## src/rtl/hex2ascii_pkg.sv

```systemverilog
// hex2ascii_pkg: shared types and constants for the hex-to-ASCII serializer.
//   state_t    - serializer FSM states
//   ASCII_*    - fixed characters emitted by the block
//   OFS_*      - offsets added to nibbles 10..15 for upper/lower case letters
package hex2ascii_pkg;

  typedef enum logic [1:0] {
    StIdle = 2'd0,
    StDig  = 2'd1,
    StCr   = 2'd2,
    StLf   = 2'd3
  } state_t;

  localparam logic [7:0] ASCII_0   = 8'h30;
  localparam logic [7:0] ASCII_CR  = 8'h0D;
  localparam logic [7:0] ASCII_LF  = 8'h0A;
  localparam logic [7:0] OFS_UPPER = 8'h37;
  localparam logic [7:0] OFS_LOWER = 8'h57;

endpackage

```

## src/rtl/hex2ascii_tx_nib2ascii.sv

```systemverilog
// nib2ascii: combinational nibble-to-ASCII-hex-digit converter.
//   i_nib   - 4-bit value to convert
//   i_upper - 1 selects 'A'-'F' for 10..15, 0 selects 'a'-'f'
//   o_char  - ASCII character
module nib2ascii
  import hex2ascii_pkg::*;
(
  input  logic [3:0] i_nib,
  input  logic       i_upper,
  output logic [7:0] o_char
);

  logic [7:0] w_ext;

  assign w_ext = {4'b0000, i_nib};

  always_comb begin
    if (i_nib < 4'd10) begin
      o_char = ASCII_0 + w_ext;
    end else begin
      o_char = (i_upper ? OFS_UPPER : OFS_LOWER) + w_ext;
    end
  end

endmodule

```

## src/rtl/hex2ascii_tx.sv

```systemverilog
// hex2ascii_tx: prints a 16-bit word as four ASCII hex characters, MS nibble
// first, optionally followed by CR/LF. Valid/ready on both sides.
//   clk, rst            - clock, asynchronous active-low reset
//   i_in_valid/i_in_data/o_in_ready    - word input handshake
//   o_out_valid/o_out_data/i_out_ready - character output handshake
//   o_busy              - high whenever a word is in flight
module hex2ascii_tx
  import hex2ascii_pkg::*;
#(
  parameter bit UPPER   = 1'b1,
  parameter bit TERM_EN = 1'b1
) (
  input  logic        clk,
  input  logic        rst,
  input  logic        i_in_valid,
  input  logic [15:0] i_in_data,
  output logic        o_in_ready,
  output logic        o_out_valid,
  output logic [7:0]  o_out_data,
  input  logic        i_out_ready,
  output logic        o_busy
);

  state_t      r_state, w_state_d;
  logic [1:0]  r_idx, w_idx_d;
  logic [15:0] r_shadow, w_shadow_d;
  logic        r_out_valid, w_out_valid_d;
  logic [7:0]  r_out_data, w_out_data_d;

  logic        w_xfer;
  logic [1:0]  w_idx_next;
  logic [3:0]  w_nib;
  logic [7:0]  w_char;

  assign w_xfer     = r_out_valid & i_out_ready;
  assign w_idx_next = r_idx + 2'd1;

  // In IDLE the first character comes straight from the incoming word, since
  // the shadow register is only loaded on the same edge; afterwards the
  // converter looks one digit ahead of the one currently on the output.
  always_comb begin
    w_nib = i_in_data[15:12];
    if (r_state != StIdle) begin
      unique case (w_idx_next)
        2'd0: w_nib = r_shadow[15:12];
        2'd1: w_nib = r_shadow[11:8];
        2'd2: w_nib = r_shadow[7:4];
        2'd3: w_nib = r_shadow[3:0];
        default: w_nib = r_shadow[15:12];
      endcase
    end
  end

  nib2ascii u_nib2ascii (
    .i_nib  (w_nib),
    .i_upper(UPPER),
    .o_char (w_char)
  );

  always_comb begin
    w_state_d     = r_state;
    w_idx_d       = r_idx;
    w_shadow_d    = r_shadow;
    w_out_valid_d = r_out_valid;
    w_out_data_d  = r_out_data;
    unique case (r_state)
      StIdle: begin
        if (i_in_valid) begin
          w_shadow_d    = i_in_data;
          w_idx_d       = 2'd0;
          w_state_d     = StDig;
          w_out_data_d  = w_char;
          w_out_valid_d = 1'b1;
        end
      end
      StDig: begin
        if (w_xfer) begin
          if (r_idx != 2'd3) begin
            w_idx_d      = w_idx_next;
            w_out_data_d = w_char;
          end else if (TERM_EN) begin
            w_state_d    = StCr;
            w_out_data_d = ASCII_CR;
          end else begin
            w_state_d     = StIdle;
            w_out_valid_d = 1'b0;
          end
        end
      end
      StCr: begin
        if (w_xfer) begin
          w_state_d    = StLf;
          w_out_data_d = ASCII_LF;
        end
      end
      StLf: begin
        if (w_xfer) begin
          w_state_d     = StIdle;
          w_out_valid_d = 1'b0;
        end
      end
      default: begin
        w_state_d     = StIdle;
        w_out_valid_d = 1'b0;
      end
    endcase
  end

  always_ff @(posedge clk or negedge rst) begin
    if (!rst) begin
      r_state     <= StIdle;
      r_idx       <= 2'd0;
      r_shadow    <= 16'h0000;
      r_out_valid <= 1'b0;
      r_out_data  <= 8'h00;
    end else begin
      r_state     <= w_state_d;
      r_idx       <= w_idx_d;
      r_shadow    <= w_shadow_d;
      r_out_valid <= w_out_valid_d;
      r_out_data  <= w_out_data_d;
    end
  end

  assign o_in_ready  = (r_state == StIdle);
  assign o_busy      = (r_state != StIdle);
  assign o_out_valid = r_out_valid;
  assign o_out_data  = r_out_data;

endmodule

```

## config.mk

```make
export PLATFORM = ihp-sg13g2
export DESIGN_NAME = hex2ascii_tx
export DESIGN_NICKNAME = d
export VERILOG_FILES = /design/src/rtl/hex2ascii_pkg.sv /design/src/rtl/hex2ascii_tx_nib2ascii.sv /design/src/rtl/hex2ascii_tx.sv
export SDC_FILE = /design/constraint.sdc
export NUM_CORES = 1
export LEC_CHECK = 0
export BUFFER_PORTS_ARGS = -buffer_cell sg13g2_buf_1
export CORE_MARGIN = 20
export CORE_UTILIZATION = 45
export CTS_CLUSTER_SIZE = 5
export DETAILED_ROUTE_END_ITERATION = 6
export GPL_TIMING_DRIVEN = 0
export HOLD_SLACK_MARGIN = 0.1
export PLACE_DENSITY = 0.68
export RECOVER_POWER = 25
export SLEW_MARGIN = 0
export SYNTH_ARGS = -nofsm -noshare
export SYNTH_HDL_FRONTEND = slang
export SYNTH_SLANG_ARGS = --single-unit
```

## constraint.sdc

```tcl
create_clock -name clk -period 1.4 [get_ports clk]
set_input_delay 0.14 -clock clk [delete_from_list [all_inputs] [get_ports clk]]
set_output_delay 0.14 -clock clk [all_outputs]
set_load 0.005 [all_outputs]
```

==> results.yml, run 1 <==
timing:
  hold_slack_ns: 0.130
  fin_worst_skew_ns: 0.00362
  finalHoldViolCount: 0
  fin_setup_tns_ns: 0
  timing.max_slew.rel_slack: 0.875
  final_max_slew_viol_count: 0
  setup_viol_count_final: 0
  grt_setup_unrepaired: "no"
  final.period_utilization: 0.948
  post-route-min-period_ns: 1.33
  fanout_violations: 0
  tightestPinTransition_ns: 0.313
  max_freq_mhz: 753
synthesis:
  main_flop_type_after_synthesis: "dfrbpq_1"
  synth_area_um2: 2580
  yosys.area.top_type_share: 0.513
  syn_avg_cell_area_um2: 20.1
  syn-instance-count: 128
  ys_types: 26
  yosys.cell_count.top_type: "dfrbpq_1"
  synth-seq-cells: 27
  synth-warning-count: 1
  synth.largest_area_cell: "dfrbpq_1"
  synth.yosys.seq_area_share: 0.513
  postSynthNetCount: 148
  synth.area.top_cells: "dfrbpq_1 (51%), mux2_1 (18%), mux4_1 (4.4%)"
  synth_top_cells_by_count: "dfrbpq_1 (27), mux2_1 (25), a21oi_1 (9), inv_1 (9)"
power_and_ir_drop:
  netSwitchingPower_uw: 874
  share_seq_of_total_power: 0.524
  clock_power_share: 0.088
  leakagePower_uw: 0.167
  internal-power_uw: 2420
  powerDensity_nw_per_um2: 1120
  ir_drop_mv: 7.55
  power_frac_comb: 0.389
  net_switching_fraction_of_the_power: 0.265
placed_design:
  gp_congestion: 0.505
  io_buffer_count: 29
  hpwl_um: 3820
  postPlaceCellArea_um2: 2860
  placedCellCount: 167
routing:
  finalWirelength_um: 4560
  route.detailed.drc: 0
  drt_first_iter_violations: 55
  initial_drt_pass_iterations: 4
  vias: 1062
  postRouteAntennaNets: 0
  wire_per_inst_um: 26.3
  viasPerCell: 6.14
global_route:
  antenna_found_initial: 0
  grt_max_degree: 9
  grt-ovfl-total: 0
  first_global_vias: 1133
  grt_first_pass_wirelength_um: 7460
  global_route_usage_over_all_layers: 0.0494
die:
  start_util: 0.476
  floorplan.die_area_um2: 13400
  io_pins: 31
  core_area_um2: 5410
  rows: 19
  die_w_um: 116
  floorplan.tapcells: 0
  die_height_um: 116
finish:
  instances_no_fill: 173
  drive_gt1_frac: 0.0694
  diodes: 0
  fin_nets: 194
  finalCoreUtilization: 0.543
  fin_area_um2: 2940
  areaGrowthSynthToFinish_pct: 14.1
  num-fill-cells: 312
setup_path:
  setup.worst_path.end_class: "register"
  r2r_setup_slack_ns: 0.07
  crit_chain: "buf_8 -> buf_2 -> mux2_1 -> or4_1 -> nand4_1 -> or3_1 -> nand3_1"
  worst_setup_path_endpoint: "o_out_data[0]"
  critPathLaunchType: "register"
  delay_of_the_slowest_cell_on_the_worst_path_ns: 0.25
  critical_path.max_fanout: 8
  critPathKind: "register to register"
  crit_path_start: "r_idx[0]"
  critical_path_required_ns: 1.48
  regToRegStartpoint: "r_idx[0]"
  crit_arrival_ns: 1.40
  highest_delay_cell_along_the_critical_path: "dfrbpq_1"
  timing.rr.end: "o_out_data[0]"
  r2r.worst_path.cells: 7
clocking:
  root_buffer: "buf_4"
  post_cts.resized_instances: 0
  cts.reportedPaths.clkPinSlew_ns: 0.05
  cts-htree-levels: 2
  cts-hold-fix-buffers: 0
  cts_num_sinks: 27
  postCtsSetupBuffers: 0
  worst_skew_pair.late_latency_ns: 0.19
  cts_made_buffers: 5
  clock_tree_from_tritoncts: "done"
  max-clock-path-buffers: 2
worst_hold_path:
  worstHoldPathType: "input port to register"
job:
  max-cap-violations: 0
outcome:
  status: "completed"
==> per-stage QoR <==
step / worst slack, ns / total power [uW]
2_1_floorplan: 0.354 / 2670
3_3_place_gp: 0.255 / 2950
3_5_place_dp: 0.0124 / 3020
4_1_cts: 0.00287 / 3310
5_1_grt: 0.0154 / 3490
6_report: 0.0725 / 3290
==> flip-flops by register name, indices dropped and copies added, names as in the netlist <==
signal       count
r_shadow        16
o_out_data       6
r_idx            2
r_state          2
o_out_valid      1
==> critical path, delay by kind of cell, from the launching register on <==
kind,cells,cell delay [ns]
and+or+nand+nor,4,0.58
buffers and inverters,2,0.24
DFF,1,0.25
muxes,1,0.15
==> power by group through the flow <==
stage / Sequential (uW) / Combinational [uW] / Clock [uW]
6_report: 1720 / 1280 / 289
5_1_grt: 1760 / 1400 / 323
3_3_place_gp: 1730 / 1220 / 0
3_5_place_dp: 1740 / 1280 / 0
4_1_cts: 1730 / 1280 / 296
2_1_floorplan: 1690 / 978 / 0
==> cells by family after synthesis <==
group / after synthesis / share of synthesized area
AOI/OAI and AO/OA: 20 / 0.0788
buffers and inverters: 16 / 0.0493
DFF: 27 / 0.513
muxes: 28 / 0.220
other: 1 / 0.00282
and+or+nand+nor: 36 / 0.136
==> cell usage in the layout (no fill, tap or decap), types with 5 or more instances in the layout <==
master	n
inv_1	10
dfrbpq_1	27
nand3_1	6
buf_1	41
mux2_1	25
buf_4	6
a21o_1	5
a21oi_1	9
nand2_1	5
nor2b_1	6
==> layout make-up <==
type / instances / area [um^2] / share of cell area
Sequential cell: 27 / 1320 / 0.450
Multi-Input combinational cell: 84 / 1120 / 0.381
Timing Repair Buffer: 39 / 285 / 0.0969
Buffer: 7 / 78.0 / 0.0265
Clock buffer: 5 / 72.6 / 0.0247
Inverter: 9 / 49.0 / 0.0167
Tie cell: 1 / 7.26 / 0.00247
Clock inverter: 1 / 5.44 / 0.00185
==> routing by layer <==
layer   wire (um)  global-route usage  share of wire  vias up
Metal2       2480               0.126           0.54      475
Metal3       2010              0.0774           0.44       16
Metal1          -                   -              -      571
Metal5          0                   0              0        -
Metal4         60                   0          0.013        0
==> how the worst min path moves through the flow <==
stage                  startpoint            end  cells past startpoint
floorplan                     rst  o_out_data[0]                      0
global placement    o_out_data[6]  o_out_data[6]                      2
detailed placement  o_out_data[6]  o_out_data[6]                      2
finish               i_in_data[8]    r_shadow[8]                      2
global route        i_in_data[11]   r_shadow[11]                      2
CTS                 i_in_data[11]   r_shadow[11]                      2
(Power assumes the default switching activity.)
==> run 2, diff against run 1 <==
Settings changed: RECOVER_POWER 25 to default, SYNTH_HIERARCHICAL from default to 1.
==> results.yml, run 2 <==
global_route:
  gr-usage-metal3: 0.0762
  metal2_demand_to_capacity_share_in_global_routing: 0.142
  first_global_vias: 1183
  global_route_usage_over_all_layers: 0.0525
  antenna_found_initial: 0
  top_usage_layer: "Metal2"
  grt_max_degree: 9
  grt.metal4_usage: 0
  grt_first_pass_wirelength_um: 7680
  grt-ovfl-total: 0
timing:
  max_freq_mhz: 716
  layout_setup_ws_ns: 0.00294
  fin_worst_skew_ns: 0.00431
  grt_setup_unrepaired: "yes"
  timing.max_slew.rel_slack: 0.908
  final.period_utilization: 0.998
  tightestPinTransition_ns: 0.230
  post-route-min-period_ns: 1.40
  final_max_slew_viol_count: 0
  fin_setup_tns_ns: 0
  setup_viol_count_final: 0
  fanout_violations: 0
  finalHoldViolCount: 0
clocking:
  cts-htree-levels: 3
  clock_tree_from_tritoncts: "done"
  max-clock-path-buffers: 2
  cts_num_sinks: 29
  root_buffer: "buf_4"
  worst_skew_pair.late_latency_ns: 0.22
  cts_made_buffers: 9
  cts.reportedPaths.clkPinSlew_ns: 0.04
synthesis:
  synthXorXnorAreaFrac: 0.00527
  complex_gate_fraction_of_the_synthesized_area: 0.0600
  synth-warning-count: 4
  synth.mux.area_fraction: 0.254
  synth_comb_area_leader: "multiplexers"
  synth-seq-cells: 29
  synth.largest_area_cell: "dfrbpq_1"
  main_flop_type_after_synthesis: "dfrbpq_1"
  syn-instance-count: 130
  yosys.area.top_type_share: 0.516
  synth.yosys.seq_area_share: 0.516
  synth-simple-area-share: 0.0929
  ys_types: 27
  syn_avg_cell_area_um2: 21.2
  synth_area_um2: 2750
  postSynthNetCount: 150
  synth_top_cells_by_count: "dfrbpq_1 (29), mux2_1 (29), a21oi_1 (11)"
  synth.area.top_cells: "dfrbpq_1 (52%), mux2_1 (19%), mux4_1 (5.5%)"
setup_path:
  delay_of_the_slowest_cell_on_the_worst_path_ns: 0.19
  crit_arrival_ns: 1.50
  critical_path_required_ns: 1.51
  critPathLaunchType: "register"
  highest_delay_cell_along_the_critical_path: "dfrbpq_2"
  critPathKind: "register to register"
  cp.buffers_inverters: 3
  critical_path.max_fanout: 4
  crit_chain: "buf_8 -> buf_16 -> nor2_2 -> buf_1 -> mux2_1 -> o21ai_1 -> xnor2_1 -> a21oi_1 -> a21oi_1 -> mux2_1"
  critPathTopFamily: "compound AO/OA/AOI/OAI gates"
  setup.worst_path.end_class: "register"
routing:
  initial_drt_pass_iterations: 4
  postRouteAntennaNets: 0
  viasPerCell: 5.32
  wire_per_inst_um: 23.7
  route.detailed.drc: 0
  drt_first_iter_violations: 73
  finalWirelength_um: 4980
  vias: 1118
die:
  floorplan.die_area_um2: 14000
  rows: 19
  io_pins: 31
  die_height_um: 118
  die_w_um: 118
  floorplan.tapcells: 0
  core_area_um2: 5580
  start_util: 0.493
finish:
  num-fill-cells: 264
  diodes: 0
  fin_nets: 229
  mostFrequentLayoutCells: "buf_1 (53), mux2_1 (29), dfrbpq_1 (26)"
  layout.cells.most_common: "buf_1"
  areaGrowthSynthToFinish_pct: 30.7
  drive_gt1_frac: 0.152
  max_flop_register: "r_shadow"
  largest_register_ff_count: 16
power_and_ir_drop:
  netSwitchingPower_uw: 1030
  leakagePower_uw: 0.154
  power_frac_comb: 0.445
  ir_drop_mv: 12.6
  net_switching_fraction_of_the_power: 0.252
  internal-power_uw: 3050
  share_seq_of_total_power: 0.447
  total_power_uw: 4070
  clock_power_share: 0.108
  powerDensity_nw_per_um2: 1130
job:
  max-cap-violations: 0
placed_design:
  io_buffer_count: 30
  placement.setup.worst_slack_ns: -0.270
  hpwl_um: 3740
  gp_congestion: 0.509
worst_hold_path:
  worstHoldPathType: "input port to register"
outcome:
  status: "completed"
run 2: final timing paths:
path                                 end  slack (ns)  depth (start not counted)           from
max                        o_out_data[0]       0.003                         10     r_state[0]
min                          r_shadow[4]        0.12                          2   i_in_data[4]
max reg2reg                o_out_data[0]       0.003                         10     r_state[0]
min reg2reg                o_out_data[5]        0.31                          1  o_out_data[5]
max in group asynchronous    r_shadow[1]        0.66                          4            rst
min in group asynchronous    r_shadow[8]        0.19                          2            rst
run 2: kinds of logic after synthesis:
kind of cell              after synthesis
AOI/OAI and AO/OA                      17
xor gates and xnor gates                1
buffers and inverters                  18
DFF                                    29
muxes                                  34
other                                   2
and+or+nand+nor                        29
run 2: power by group through the flow:
stage	Sequential (uW)	Clock [uW]	Combinational [uW]
after global placement	1810	0	1450
after detailed placement	1830	0	1530
after CTS	1820	453	1710
after global routing	1850	483	1970
final	1820	441	1810
after floorplan	1790	0	1210
run 2: cell type report:
cell class	instances	area, um^2	share of cell area
Inverter	10	54.4	0.0151
Sequential cell	29	1430	0.396
Tie cell	2	14.5	0.00403
Timing Repair Buffer	69	697	0.194
Clock inverter	3	16.3	0.00454
Clock buffer	9	131	0.0363
Buffer	7	122	0.0338
Multi-Input combinational cell	81	1140	0.316
run 2: timing repair:
action | in CTS | in global routing
endpoints found under the setup margin | 14 | 12
cloned | 0 | 0
pin swaps | 4 | 4
gates resized for setup | 13 | 12
hold buffers | 3 | 4
hold endpoints to repair | 3 | 4
setup buffers | 13 | 10
run 2: per-layer routing:
| metal | routed length [um] | vias up |
|---|---|---|
| Metal2 | 2840 | 476 |
| Metal4 | 66 | 0 |
| Metal5 | 0 | - |
| Metal1 | - | 631 |
| Metal3 | 2080 | 11 |
run 2: metrics by stage:
step | std cells | hold slack, ns | cell area [um^2] | utilization
2_1_floorplan | 130 | 0.237 | 2760 | -
3_3_place_gp | 160 | 0.306 | 2970 | 0.532
3_5_place_dp | 171 | 0.309 | 3050 | 0.547
4_1_cts | 199 | 0.102 | 3410 | 0.610
5_1_grt | 210 | 0.102 | 3600 | 0.644
6_report | 210 | 0.118 | 3600 | 0.644
==> run 3, diff against run 2 <==
Settings changed: PLACE_DENSITY 0.68 to 0.7.
Clock period 1.4 ns to 1.2 ns, I/O delays scaled along.
==> results.yml, run 3 (same netlist as run 2, synthesis figures left out) <==
setup_path:
  setup.worst_path.end_class: "register"
  critPathKind: "register to register"
  critical_path.max_fanout: 4
  crit_arrival_ns: 1.44
  critPathLaunchType: "register"
  critical_path_required_ns: 1.32
timing:
  final.period_utilization: 1.10
  layout_setup_ws_ns: -0.121
  final_max_slew_viol_count: 0
  fanout_violations: 0
  grt_setup_unrepaired: "yes"
  post-route-min-period_ns: 1.32
  finalHoldViolCount: 0
  timing.max_slew.rel_slack: 0.897
  tightestPinTransition_ns: 0.259
  fin_worst_skew_ns: 0.0101
  setup_viol_count_final: 7
  hold_slack_ns: 0.110
  max_freq_mhz: 757
finish:
  layout.cells.most_common: "buf_1"
  num-fill-cells: 267
  fin_nets: 228
  mostFrequentLayoutCells: "buf_1 (51), mux2_1 (29), dfrbpq_1 (26)"
  drive_gt1_frac: 0.169
  diodes: 0
  max_flop_register: "r_shadow"
  largest_register_ff_count: 16
  fin_area_um2: 3660
  areaGrowthSynthToFinish_pct: 32.9
routing:
  initial_drt_pass_iterations: 4
  vias: 1216
  finalWirelength_um: 5370
  route.detailed.drc: 0
  drt_first_iter_violations: 44
  viasPerCell: 5.71
  wire_per_inst_um: 25.2
  postRouteAntennaNets: 0
global_route:
  first_global_vias: 1213
  grt_first_pass_wirelength_um: 8220
  grt_max_degree: 9
  grt-ovfl-total: 0
  global_route_usage_over_all_layers: 0.0556
  antenna_found_initial: 0
clocking:
  worst_skew_pair.late_latency_ns: 0.23
  cts.reportedPaths.clkPinSlew_ns: 0.05
  cts_num_sinks: 29
  clock_tree_from_tritoncts: "done"
  max-clock-path-buffers: 2
  cts-htree-levels: 3
  root_buffer: "buf_4"
  cts_made_buffers: 9
power_and_ir_drop:
  powerDensity_nw_per_um2: 1320
  total_power_uw: 4820
  ir_drop_mv: 13.7
  leakagePower_uw: 0.150
die:
  floorplan.tapcells: 0
  die_height_um: 118
  rows: 19
  die_w_um: 118
  start_util: 0.493
  core_area_um2: 5580
  floorplan.die_area_um2: 14000
  io_pins: 31
placed_design:
  hpwl_um: 3900
  gp_congestion: 0.509
  postPlaceCellArea_um2: 3070
  io_buffer_count: 30
worst_hold_path:
  worstHoldPathType: "input port to register"
outcome:
  status: "complete, but fails checks"
  violations_in_the_final_reports: "setup timing"
job:
  max-cap-violations: 0
==> run 3: what timing repair did <==
action	in CTS	in global routing
hold endpoints to repair	13	1
setup buffers	7	7
pin swaps	3	6
gates cloned	0	0
gates resized for setup	13	9
setup endpoints to repair	18	15
hold buffers	13	1
==> run 3: metal layers <==
metal	GRT usage	up-vias	routed length [um]
Metal1	-	638	-
Metal2	0.151	532	2920
Metal3	0.0785	46	2190
Metal4	0.00272	0	258
Metal5	0	-	0
==> run 3: power breakdown <==
part	internal [uW]	switching, uW
Combinational	1280	832
Clock	319	261
Sequential	1970	163
Total	3560	1260
==> run 3: path summary, 6_finish.rpt <==
check	to	depth (start not counted)	slack (ns)	startpoint
min in group asynchronous	r_shadow[8]	2	0.21	rst
max in group asynchronous	r_shadow[9]	4	0.44	rst
setup reg to reg	o_out_data[1]	9	-0.12	r_state[0]
hold / removal	r_shadow[14]	2	0.11	i_in_data[14]
setup / recovery	o_out_data[1]	9	-0.12	r_state[0]
hold reg to reg	o_out_data[5]	1	0.32	o_out_data[5]
==> run 3: worst max-delay path, stage by stage, from the launching register on <==
cell and delay (ns):
dfrbpq_2 0.20, buf_8 0.08, nor2_2 0.12, buf_2 0.11, mux2_1 0.12, nor2b_1 0.12, mux2_1 0.19, inv_1 0.06
a22oi_1 0.08, mux2_1 0.13
==> run 3: final cells by class <==
type / count / area (um^2) / area share
Sequential cell: 29 / 1430 / 0.390
Multi-Input combinational cell: 81 / 1160 / 0.316
Timing Repair Buffer: 68 / 706 / 0.193
Clock buffer: 13 / 160 / 0.0437
Buffer: 7 / 122 / 0.0332
Inverter: 10 / 58.1 / 0.0159
Clock inverter: 3 / 16.3 / 0.00446
Tie cell: 2 / 14.5 / 0.00397
==> run 3: stage by stage <==
step                      cells  utilization  setup slack, ns  TNS (ns)
after floorplan             130            -          -0.0789   -0.0789
after global placement      160        0.536           -0.198    -0.391
after detailed placement    171        0.550           -0.465     -4.25
after CTS                   207        0.642           -0.150    -0.633
after global routing        213        0.655           -0.193    -0.858
final                       213        0.655           -0.121    -0.458
